--- config.mk ---
export PLATFORM = asap7
export DESIGN_NAME = dsc_cache_reader
export DESIGN_NICKNAME = d
export VERILOG_FILES = /design/src/rtl/dsc_cache_pkg.sv /design/src/rtl/dsc_cache_reader_fifo.sv /design/src/rtl/dsc_cache_reader.sv
export SDC_FILE = /design/constraint.sdc
export NUM_CORES = 1
export LEC_CHECK = 0
export ABC_CLOCK_PERIOD_IN_PS = 293
export BUFFER_PORTS_ARGS = -buffer_cell BUFx2_ASAP7_75t_R
export CORE_MARGIN = 1.2
export CORE_UTILIZATION = 30
export CORNER = BC
export CTS_BUF_LIST = BUFx16f_ASAP7_75t_R
export DETAILED_ROUTE_END_ITERATION = 10
export PLACE_DENSITY = 0.53
export SLEW_MARGIN = 30
export SYNTH_ARGS = -nofsm -noshare
export SYNTH_HDL_FRONTEND = slang
export SYNTH_SLANG_ARGS = --single-unit
--- constraint.sdc ---
# times in ps, capacitances in fF
create_clock -name CLOCK -period 293 [get_ports CLOCK]
set_clock_uncertainty 20 [all_clocks]
set_input_delay 0 -clock CLOCK [delete_from_list [all_inputs] [get_ports CLOCK]]
set_output_delay 0 -clock CLOCK [all_outputs]
set_load 0.5 [all_outputs]
--- src/rtl/dsc_cache_pkg.sv ---
// Shared types and default geometry for the descriptor-cache reader and its RAM wrapper.
package dsc_cache_pkg;

    localparam int unsigned DscWidth     = 128;
    localparam int unsigned DscAddrWidth = 7;

    typedef enum logic [1:0] {
        StIdle,
        StIssue,
        StDrain
    } state_t;

    typedef struct packed {
        logic [DscWidth-1:0] data;
        logic                err;
        logic                last;
    } dsc_entry_t;

endpackage

--- src/rtl/dsc_cache_reader_fifo.sv ---
// Synchronous first-word-fall-through FIFO holding read data that has left the RAM pipe.
module dsc_cache_reader_fifo #(
    parameter int unsigned WIDTH = 130,
    parameter int unsigned DEPTH = 4
) (
    input  logic                       clk,
    input  logic                       rst,
    input  logic                       push,
    input  logic [WIDTH-1:0]           push_data,
    input  logic                       pop,
    output logic [WIDTH-1:0]           head_data,
    output logic                       head_valid,
    output logic [$clog2(DEPTH+1)-1:0] count
);

    localparam int unsigned PtrW = (DEPTH > 1) ? $clog2(DEPTH) : 1;
    localparam int unsigned CntW = $clog2(DEPTH + 1);

    logic [WIDTH-1:0] mem [DEPTH];
    logic [PtrW-1:0]  rd_ptr;
    logic [PtrW-1:0]  wr_ptr;
    logic [CntW-1:0]  count_q;
    logic             do_pop;

    function automatic logic [PtrW-1:0] next_ptr(input logic [PtrW-1:0] p);
        return (p == PtrW'(DEPTH - 1)) ? '0 : p + 1'b1;
    endfunction

    assign do_pop     = pop && (count_q != '0);
    assign head_data  = mem[rd_ptr];
    assign head_valid = (count_q != '0);
    assign count      = count_q;

    always_ff @(posedge clk) begin
        if (rst) begin
            rd_ptr  <= '0;
            wr_ptr  <= '0;
            count_q <= '0;
            for (int i = 0; i < int'(DEPTH); i++) begin
                mem[i] <= '0;
            end
        end else begin
            if (push) begin
                mem[wr_ptr] <= push_data;
                wr_ptr      <= next_ptr(wr_ptr);
            end
            if (do_pop) begin
                rd_ptr <= next_ptr(rd_ptr);
            end
            count_q <= count_q + CntW'(push) - CntW'(do_pop);
        end
    end

    // The upstream credit check must make a push into a full FIFO impossible.
    always_ff @(posedge clk) begin
        if (!rst) begin
            assert (!(push && (count_q == CntW'(DEPTH))));
        end
    end

endmodule

--- src/rtl/dsc_cache_reader.sv ---
// Burst read engine for the descriptor cache: issues pipelined RAM reads under a FIFO
// credit limit and streams the returned words out with per-word error and last flags.
module dsc_cache_reader
    import dsc_cache_pkg::*;
#(
    parameter int unsigned WIDTH      = DscWidth,
    parameter int unsigned ADDR_WIDTH = DscAddrWidth,
    parameter int unsigned RD_LATENCY = 2,
    parameter int unsigned FIFO_DEPTH = 4,
    parameter int unsigned CNT_WIDTH  = 8
) (
    input  logic                  CLOCK,
    input  logic                  RESET,
    input  logic                  REQ_VALID,
    output logic                  REQ_READY,
    input  logic [ADDR_WIDTH-1:0] REQ_INDEX,
    input  logic [CNT_WIDTH-1:0]  REQ_COUNT,
    output logic                  CACHE_REN,
    output logic [ADDR_WIDTH-1:0] CACHE_RADDR,
    input  logic [WIDTH-1:0]      CACHE_RDATA,
    input  logic                  CACHE_DB_DETECT,
    output logic                  DSC_VALID,
    input  logic                  DSC_READY,
    output logic [WIDTH-1:0]      DSC_DATA,
    output logic                  DSC_LAST,
    output logic                  DSC_ERR,
    output logic                  BUSY
);

    localparam int unsigned FifoCntW  = $clog2(FIFO_DEPTH + 1);
    localparam int unsigned InflightW = $clog2(RD_LATENCY + 1);
    localparam int unsigned EntryW    = WIDTH + 2;

    state_t                state;
    logic [ADDR_WIDTH-1:0] addr;
    logic [CNT_WIDTH-1:0]  remaining;
    logic [RD_LATENCY-1:0] pipe_valid;
    logic [RD_LATENCY-1:0] pipe_last;
    logic [InflightW-1:0]  inflight;
    logic [FifoCntW-1:0]   fifo_count;
    logic                  fifo_valid;
    logic [EntryW-1:0]     head;
    logic                  issue;
    logic                  issue_last;
    logic                  push;
    logic                  pop;

    always_comb begin
        inflight = '0;
        for (int i = 0; i < int'(RD_LATENCY); i++) begin
            inflight = inflight + InflightW'(pipe_valid[i]);
        end
    end

    // Every read in flight already owns a FIFO slot, so back-pressure can never drop data.
    assign issue      = (state == StIssue) &&
                        ((32'(inflight) + 32'(fifo_count)) < FIFO_DEPTH);
    assign issue_last = issue && (remaining == CNT_WIDTH'(1));
    assign push       = pipe_valid[RD_LATENCY-1];
    assign pop        = fifo_valid && DSC_READY;

    // A count of zero loads as zero and wraps on decrement, giving 2**CNT_WIDTH reads.
    always_ff @(posedge CLOCK) begin
        if (RESET) begin
            state      <= StIdle;
            addr       <= '0;
            remaining  <= '0;
            pipe_valid <= '0;
            pipe_last  <= '0;
        end else begin
            pipe_valid <= (pipe_valid << 1) | RD_LATENCY'(issue);
            pipe_last  <= (pipe_last << 1) | RD_LATENCY'(issue_last);
            case (state)
                StIdle: begin
                    if (REQ_VALID) begin
                        addr      <= REQ_INDEX;
                        remaining <= REQ_COUNT;
                        state     <= StIssue;
                    end
                end
                StIssue: begin
                    if (issue) begin
                        addr      <= addr + 1'b1;
                        remaining <= remaining - 1'b1;
                        if (issue_last) begin
                            state <= StDrain;
                        end
                    end
                end
                StDrain: begin
                    if ((pipe_valid == '0) &&
                        ((fifo_count == '0) || ((fifo_count == FifoCntW'(1)) && pop))) begin
                        state <= StIdle;
                    end
                end
                default: state <= StIdle;
            endcase
        end
    end

    dsc_cache_reader_fifo #(
        .WIDTH (EntryW),
        .DEPTH (FIFO_DEPTH)
    ) u_fifo (
        .clk        (CLOCK),
        .rst        (RESET),
        .push       (push),
        .push_data  ({CACHE_RDATA, CACHE_DB_DETECT, pipe_last[RD_LATENCY-1]}),
        .pop        (pop),
        .head_data  (head),
        .head_valid (fifo_valid),
        .count      (fifo_count)
    );

    assign REQ_READY   = (state == StIdle);
    assign BUSY        = (state != StIdle);
    assign CACHE_REN   = issue;
    assign CACHE_RADDR = addr;
    assign DSC_VALID   = fifo_valid;
    assign DSC_DATA    = head[EntryW-1:2];
    assign DSC_ERR     = fifo_valid & head[1];
    assign DSC_LAST    = fifo_valid & head[0];

endmodule
==> results of run 1 <==
per-layer routing:
| metal | routed length, um | track usage [%] |
|---|---|---|
| M2 | 4100 | 19.4 |
| M3 | 5030 | 16.5 |
| M4 | 813 | 1.52 |
| M5 | 269 | 1.63 |
| M6 | 0 | 0 |
| M7 | 0 | 0 |
logic make-up (layout without fill, tap and decap cells):
group,Yosys count,count (layout)
and+or+nand+nor,459,459
DFF,550,550
adders and majority gates,2,2
AOI/OAI and AO/OA,1230,1230
buffers and inverters,562,1953
xor gates and xnor gates,4,4
power by group through the flow:
stage / Combinational [uW] / Sequential, uW / Clock (uW)
2_1_floorplan: 760 / 3050 / 0
3_3_place_gp: 1030 / 3080 / 0
3_5_place_dp: 1030 / 3080 / 0
4_1_cts: 1220 / 2970 / 2170
5_1_grt: 1490 / 2970 / 2250
6_report: 1420 / 2970 / 2140
sequential cells by signal, indices dropped and copies added, names as in the netlist, named ones only:
signal and flops:
remaining 8, CACHE_RADDR 7, u_fifo.count 3, u_fifo.rd_ptr 2, pipe_valid 2, state 2
u_fifo.wr_ptr 2, pipe_last 2, u_fifo.mem 520
synth_stat cells, types with 3 or more instances:
cell type and instances:
AND2x2 8, AND3x1 138, AND4x1 9, AND5x1 4
AO21x1 394, AO221x1 6, AO32x1 136, AOI211x1 4
AOI21x1 5, AOI221x1 5, BUFx2 214, BUFx3 40
BUFx6f 18, DFFHQNx1 550, INVx1 288, NAND2x1 139
NOR2x1 142, NOR3x1 4, OA211x2 138, OA21x2 270
OAI21x1 267, OR2x2 4, OR4x1 6, XNOR2x2 3
cell usage in the layout, fill, tap and decap left out, drive strengths merged, types with 2 or more instances in the layout:
master   netlist  final
OR2            4      4
AND4           9      9
AND2           8      8
OA21         270    270
DFFHQN       550    550
NAND3          2      2
INV          289    310
OR3            2      2
OA221          2      2
OA211        138    138
BUF          273   1641
AOI21          5      5
CKINVDC        0      2
OR4            6      6
NOR3           4      4
AO221          6      6
AND3         138    138
XNOR2          3      3
AOI221         5      5
AOI211         4      4
NOR2         142    142
NAND2        139    139
AND5           4      4
OAI21        267    267
AO21         394    394
AO32         136    136
worst min-delay path, delay by kind of cell:
kind,cells,cell delay [ps]
AND/OR/NAND/NOR,2,28
buffers and inverters,6,75
area by class of cell:
cell class | count | area, um^2
inverter | 289 | 12.7
multi-input combinational | 1695 | 172
tap | 321 | 9.36
clock buffer | 32 | 10.3
sequential | 550 | 160
timing repair buffer | 1609 | 124
clock inverter | 23 | 2.23
fill | 5877 | 715
through the flow:
| step | instance area [um^2] | util, % |
|---|---|---|
| floorplan | 366 | - |
| global placement | 387 | 32.1 |
| detailed placement | 387 | 32.1 |
| CTS | 448 | 37.2 |
| global route | 491 | 40.7 |
| finish | 491 | 40.7 |
path summary, 6_finish.rpt:
| path | startpoint | end | slack [ps] | cells past startpoint |
|---|---|---|---|---|
| worst min-delay path | REQ_VALID | state[0] | 2 | 8 |
| worst max-delay path | flip-flop | DSC_DATA[102] | -8 | 5 |
| worst max register to register | u_fifo.wr_ptr[1] | u_fifo.mem[1][50] | 22 | 6 |
| worst min register to register | pipe_last[0] | pipe_last[1] | 13 | 1 |
what timing repair did:
item | CTS | global route
setup endpoints to repair | 122 | 62
pin swaps | 0 | 34
gates resized for setup | 7 | 4
setup buffers | 4 | 0
cloned | 0 | 2
hold buffers | 659 | 568
endpoints found under the hold margin | 549 | 278
==> impl_metrics.ini, run 1 <==
[clock_network]
clock_root_cell = BUFx16f
clk_latency_ps = 69
cts.htree.levels = 1
clk_pin_slew_ps = 15
ctsLongestPathBuffers = 3
cts_tree = built
cts_buffers = 30
clock_sinks = 550

[timing]
timing_max_transition_violations_final = 0
final.min_clock_period_ps = 301
maxClockFrequency_mhz = 3320
finalSetupViolations = 6
hold-worst-slack_ps = 1.91
timing_hold_violations_final = 0
fin_crit_sh_pct = 103
postLayoutSetupSlackWorst_ps = -7.79
setup-tns-final_ps = -26.6
max_slew_margin_pct = 34.8
timing_worst_slew_pin_value_ps = 209
grt_setup_unrepaired = true

[synth]
post_synth_and_or_nand_nor_area_fraction_pct = 11.2
total_standard_cell_area_after_synthesis_um2 = 366
compound_gate_portion_of_the_synthesized_area_pct = 35.3
synthesis.yosys.warnings = 1
netlist_instances = 2807
xor_and_xnor_fraction_of_the_mapped_netlist_area_pct = 0.175
postSynth.topFlopCell = DFFHQNx1
synth.avg_cell_area_um2 = 0.130
synth_seq_area_share_pct = 43.8
postSynthRegisterBits = 550
synth_nets = 2956
synth_comb_area_leader = compound AO/OA/AOI/OAI gates
synth_adder_area_share_pct = 0.0916
post_synth_main_area_contributors = DFFHQNx1 44%, AO21x1 9.4%, OAI21x1 8.5%, OA21x2 7.5%, OA211x2 4.4%
ys_async_sr_fraction_pct = 0
yosys.area.top_type_share_pct = 43.8
netlist.top_cell.by_area = DFFHQNx1
ys_types = 36

[power_and_ir_drop]
intPower_uw = 4650
share_comb_of_total_power_pct = 21.7
power.net_switching_uw = 1870
cell_pwr_density_nw_per_um2 = 13300
clkPwrFrac_pct = 32.7
ir_drop_worst_case_vdd_mv = 7.56
power_switching_share_pct = 28.7
power.sequential.fraction_pct = 45.5
static-leakage-power_uw = 0.340
fin_total_pwr_uw = 6520

[run_status]
failed_checks = setup timing
outcome = complete, but fails checks

[worst_setup_path]
worst_path_fanout_max = 74
crit_path_start_kind = flip-flop
crit_path_max_incr_delay_ps = 52
path_delay_family = buffers and inverters
crit_arrival_ps = 281
critical_path_required_ps = 273
critical_path_class = flip-flop to output port
cp.buffers_inverters = 3
crit_path_top_delay_cell = DFFHQNx3
path_cells = BUFx6f, BUFx24, OA211x2, AO21x1, BUFx2
endpoint_kind = output port

[drt]
final_antenna_net_count = 0
vias_per_cell = 6.99
drt-total-wl_mm = 10.2
route.detailed.wl_per_inst_um = 2.26
vias = 31586
detailedRoute.firstIterationViolations = 747
drc = 0
first_pass_iters = 6

[floorplan]
die_w_um = 37.3
fp.coreArea_um2 = 1210
io_pins = 289
die_area_um2 = 1390
floorplan.rows = 128
die-height_um = 37.3
initial_utilization_pct = 30.4

[placement]
port-buffer-count = 288
hpwlAfterDp_mm = 5.70
dp_cells = 3229
dp_slack_ps = 41.3
gp_routability_congestion = 0.528

[global_route]
grt_pass1_wl_mm = 14.5
grt_usage_pct = 8.05
first_global_vias = 26135
grt.overflow.total = 0
grt_max_degree = 146

[layout]
area_delta_synth_final_pct = 34.1
num-nets-final = 4324
fraction_of_layout_instances_using_a_drive_strength_above_1_pct = 50.1
n_antenna_cell = 0
final-instance-count-excl-fill = 4519

[min_path]
timing.hold.worst.class = input port to flip-flop

[job]
drv.max_cap_violation_count = 0
Power figures use the tool's default switching activity.
==> inputs of run 2 (changes only) <==
- CELL_PAD_IN_SITES_DETAIL_PLACEMENT: not set -> 0
- CELL_PAD_IN_SITES_GLOBAL_PLACEMENT: not set -> 1
- PLACE_DENSITY: 0.53 -> 0.62
- SLEW_MARGIN: 30 -> 20
==> run 2 against run 1 <==
Effect of this change: the run now ends clean; via count about the same; critical path depth is the same; power grew 1.5%; worst hold slack got worse by 0.35 ps; maximum frequency is 5.0% higher; count of clock-buffer cells in the layout rose by 4; wire length up 0.95%; sequential power barely moved; combinational power about the same; cell count is 0.42% higher; sequential share of layout area about the same; largest power group unchanged.
==> impl_metrics.ini, run 2 (synthesis gave the netlist of run 1 again) <==
[run_status]
outcome = finished, final reports clean

[timing]
grt_setup_unrepaired = false
finalSetupViolations = 0
final.min_clock_period_ps = 287
timing_max_transition_violations_final = 0
timing_hold_violations_final = 0
setup-tns-final_ps = 0
max_slew_margin_pct = 34.2
hold-worst-slack_ps = 1.56
timing_worst_slew_pin_value_ps = 211
maxClockFrequency_mhz = 3490
fin_crit_sh_pct = 97.8

[clock_network]
clk_pin_slew_ps = 18
cts.htree.levels = 1
cts_buffers = 31
ctsLongestPathBuffers = 3
cts_tree = built
clk_latency_ps = 75
clock_sinks = 550
clock_root_cell = BUFx16f

[global_route]
grt_pass1_wl_mm = 14.6
grt_max_degree = 132
grt_usage_pct = 8.14
grt.overflow.total = 0
first_global_vias = 26165

[worst_setup_path]
critical_path_required_ps = 273
crit_arrival_ps = 267
critical_path_class = flip-flop to output port
reg2reg_setup_slack_ps = 33
crit_path_top_delay_cell = DFFHQNx3
worst_path_fanout_max = 48
setup.worst_path.end = DSC_DATA[37]
endpoint_kind = output port
path_cells = BUFx3, BUFx10, OA211x2, AO21x1, BUFx2
regToRegEndpoint = u_fifo.mem[1][122]
crit_path_max_incr_delay_ps = 53
timing.rr.start = u_fifo.wr_ptr[1]
worst-r2r-cell-count = 7
crit_path_start_kind = flip-flop

[min_path]
timing.hold.worst.class = input port to flip-flop

[layout]
n_antenna_cell = 0
most_frequent_standard_cell_in_the_layout_excluding_fill_and_tap_cells = BUFx2
layout.cells.most_common_list = 1540 x BUFx2, 548 x DFFHQNx1, 394 x AO21x1
top_register = u_fifo.mem
area_delta_synth_final_pct = 33.9
layout.filler_cells = 5899
fraction_of_layout_instances_using_a_drive_strength_above_1_pct = 50.2
num-nets-final = 4341
largest_reg_flops = 520

[drt]
detailedRoute.firstIterationViolations = 640
vias_per_cell = 6.97
first_pass_iters = 4
final_antenna_net_count = 0
drc = 0
route.detailed.wl_per_inst_um = 2.27
drt-total-wl_mm = 10.3
vias = 31611

[job]
drv.max_cap_violation_count = 0

[placement]
hpwlAfterDp_mm = 5.64
gp_routability_congestion = 0.531
port-buffer-count = 288

[floorplan]
die-height_um = 37.3
die_area_um2 = 1390
die_w_um = 37.3
fp.coreArea_um2 = 1210
io_pins = 289
floorplan.rows = 128
initial_utilization_pct = 30.4

[power_and_ir_drop]
cell_pwr_density_nw_per_um2 = 13500
ir_drop_worst_case_vdd_mv = 7.91
static-leakage-power_uw = 0.335
fin_total_pwr_uw = 6620
==> run 2: cell count changes in the layout (fill, tap and decap cells not counted), moves of 4 or more <==
cell    before   now
BUFx2     1514  1540
BUFx6f      32    36
BUFx24       8     1
BUFx3       49    39
==> run 2: power by group <==
group          switching (uW)  total (uW)  internal, uW
Combinational             736        1400           660
Sequential               44.9        2970          2930
Clock                    1090        2250          1160
==> run 2: area by class of cell <==
class	instances	area, um^2	area share (%)
clock buffer	36	11.5	2.36
clock inverter	22	1.76	0.360
inverter	289	12.7	2.60
multi-input combinational	1695	171	35.0
sequential	550	160	32.7
tap	321	9.36	1.91
timing repair buffer	1625	123	25.1
==> run 2: stage by stage <==
stage / area, um^2 / instances / util, % / setup slack (ps)
global placement: 384 / 3222 / 31.9 / 48.7
finish: 490 / 4538 / 40.7 / 6.49
global route: 490 / 4538 / 40.7 / 0.845
floorplan: 366 / 2807 / - / 48.1
detailed placement: 384 / 3222 / 31.9 / 28.3
CTS: 446 / 3941 / 37.0 / -0.224
==> run 2: worst min path at each step <==
stage,start,endpoint,slack (ps),cells past startpoint
6_report,CACHE_RDATA[116],u_fifo.mem[3][118],2,8
3_3_place_gp,CACHE_RDATA[3],u_fifo.mem[0][5],0.1,2
3_5_place_dp,CACHE_RDATA[112],u_fifo.mem[0][114],0.2,2
4_1_cts,CACHE_DB_DETECT,u_fifo.mem[0][1],-82,2
2_1_floorplan,CACHE_RDATA[98],u_fifo.mem[0][100],-16,1
5_1_grt,CACHE_RDATA[116],u_fifo.mem[3][118],-2,8
==> run 2: repair_timing <==
| item | 4_1_cts | 5_1_grt |
|---|---|---|
| setup buffers | 3 | 0 |
| hold endpoints to repair | 543 | 287 |
| cloned | 0 | 2 |
| hold buffers | 658 | 595 |
| pin swaps | 0 | 6 |
| resized for setup | 11 | 14 |
| endpoints found under the setup margin | 94 | 56 |
==> run 2: routing by layer <==
| metal | wire length [um] | global-route usage [%] | up-vias |
|---|---|---|---|
| M1 | - | - | 12515 |
| M2 | 4280 | 19.7 | 17557 |
| M3 | 5090 | 16.7 | 1312 |
| M4 | 704 | 1.50 | 225 |
| M5 | 239 | 1.56 | 2 |
| M6 | 0 | 0 | 0 |
| M7 | 0 | 0 | - |
==> run 2: critical path: cells and delay by family, from the launching register on <==
family	cells	cell delay [ps]
flip-flops	1	53
AO/OA/AOI/OAI	2	54
buffers and inverters	3	63
==> inputs of run 3 (changes only) <==
- HOLD_SLACK_MARGIN: not set -> 15.0
==> run 3 against run 2 <==
Effect of this change: global-route usage grew 0.058 points; largest power group unchanged; sequential cell count is the same; sequential share of layout area shrank 0.64 points.
==> impl_metrics.ini, run 3 (synthesis gave the netlist of run 1 again) <==
[timing]
finalSetupViolations = 0
grt_setup_unrepaired = false
timing_worst_slew_pin_value_ps = 209
final.min_clock_period_ps = 284
timing_hold_violations_final = 0
hold-worst-slack_ps = 14.3
max_slew_margin_pct = 34.6
timing_max_transition_violations_final = 0
maxClockFrequency_mhz = 3520
fin_crit_sh_pct = 96.9

[layout]
regArea_um2 = 160
area_delta_synth_final_pct = 36.6
num-nets-final = 4475
layout.cells.most_common_list = 1674 x BUFx2, 548 x DFFHQNx1, 394 x AO21x1
multiInputGateArea_um2 = 171
fraction_of_layout_instances_using_a_drive_strength_above_1_pct = 51.8
largest_reg_flops = 520
most_frequent_standard_cell_in_the_layout_excluding_fill_and_tap_cells = BUFx2
n_antenna_cell = 0
layout.filler_cells = 5749
top_register = u_fifo.mem
final-instance-count-excl-fill = 4672

[power_and_ir_drop]
clkPwrFrac_pct = 33.7
intPower_uw = 4780
power.sequential.fraction_pct = 44.5
static-leakage-power_uw = 0.340
cell_pwr_density_nw_per_um2 = 13300
power_switching_share_pct = 28.3
share_comb_of_total_power_pct = 21.7
ir_drop_worst_case_vdd_mv = 7.54
power.net_switching_uw = 1890

[floorplan]
die_area_um2 = 1390
die_w_um = 37.3
io_pins = 289
die-height_um = 37.3
initial_utilization_pct = 30.4
fp.coreArea_um2 = 1210
floorplan.rows = 128

[min_path]
min_to = pipe_last[1]
min_delay_path_depth = 1
worst_hold_start = pipe_last[0]
timing.hold.worst.class = flip-flop to flip-flop

[drt]
drc = 0
detailedRoute.firstIterationViolations = 639
vias = 32418
drt-total-wl_mm = 10.6
route.detailed.wl_per_inst_um = 2.27
final_antenna_net_count = 0
first_pass_iters = 4
vias_per_cell = 6.94

[clock_network]
clk_pin_slew_ps = 14
clk_latency_ps = 76
clock_root_cell = BUFx16f
cts.htree.levels = 1
cts_buffers = 31
cts_tree = built
clock_sinks = 550
ctsLongestPathBuffers = 3

[worst_setup_path]
worst_path_fanout_max = 48
timing.rr.start = u_fifo.wr_ptr[1]
endpoint_kind = output port
worst-r2r-cell-count = 7
crit_arrival_ps = 264
critical_path_required_ps = 273
critical_path_class = flip-flop to output port
regToRegEndpoint = u_fifo.mem[1][114]
crit_path_start_kind = flip-flop
reg2reg_setup_slack_ps = 34

[run_status]
outcome = finished, final reports clean

[global_route]
grt.overflow.total = 0
grt_usage_pct = 8.20
grt_max_degree = 132
grt_pass1_wl_mm = 14.7
first_global_vias = 26136

[placement]
port-buffer-count = 288
hpwlAfterDp_mm = 5.64
dp_cells = 3222
gp_routability_congestion = 0.531

[job]
drv.max_cap_violation_count = 0
-- run 3: cell count changes in the layout (fill, tap and decap cells not counted), sizes merged --
cell	previous run	this run
BUF	1661	1795
-- run 3: repair_timing --
item,4_1_cts,5_1_grt
hold endpoints to repair,548,332
setup buffers,3,0
hold buffers,659,728
gates cloned,0,2
pin swaps,0,8
setup endpoints to repair,94,57
gates resized for setup,11,14
-- run 3: how the worst max path moves through the flow --
stage | cells after the start | slack [ps] | end
global placement | 5 | 49 | u_fifo.mem[2][113]
floorplan | 8 | 48 | u_fifo.count[2]
global route | 6 | 0.9 | DSC_DATA[34]
CTS | 4 | -0.2 | DSC_DATA[46]
finish | 5 | 9 | DSC_DATA[45]
detailed placement | 6 | 28 | u_fifo.mem[0][0]
-- run 3: cell type report --
class / count / area share, %
clock inverter: 22 / 0.353
inverter: 289 / 2.55
sequential: 550 / 32.1
multi-input combinational: 1695 / 34.3
tap: 321 / 1.87
clock buffer: 36 / 2.31
timing repair buffer: 1759 / 26.5
-- run 3: worst max-delay path, stage by stage (launching register included) --
cell	delay, ps
DFFHQNx3	53
BUFx3	23
BUFx10	26
OA211x2	39
AO21x1	17
BUFx2	14
-- run 3: routing by layer --
metal / part of all wire, % / global-route usage [%] / routed length, um
M3: 50 / 16.9 / 5310
M6: 0 / 0 / 0
M2: 41 / 19.7 / 4330
M7: 0 / 0 / 0
M5: 2.2 / 1.45 / 231
M4: 6.9 / 1.58 / 734
-- run 3: per-stage QoR --
| stage | instance area [um^2] | worst slack [ps] | utilization (%) | setup TNS [ps] | total power, uW |
|---|---|---|---|---|---|
| after detailed placement | 384 | 28.3 | 31.9 | 0 | 4100 |
| after floorplan | 366 | 48.1 | - | 0 | 3810 |
| final | 500 | 9.17 | 41.5 | 0 | 6670 |
| after global routing | 500 | 0.930 | 41.5 | 0 | 6850 |
| after CTS | 446 | -0.224 | 37.0 | -0.224 | 6480 |
| after global placement | 384 | 48.7 | 31.9 | 0 | 4100 |
-- run 3: power by group through the flow --
stage,Clock [uW],Combinational (uW),Sequential (uW)
6_report,2250,1450,2970
5_1_grt,2370,1520,2970
4_1_cts,2300,1210,2970
3_5_place_dp,0,1030,3070
3_3_place_gp,0,1030,3070
2_1_floorplan,0,760,3050
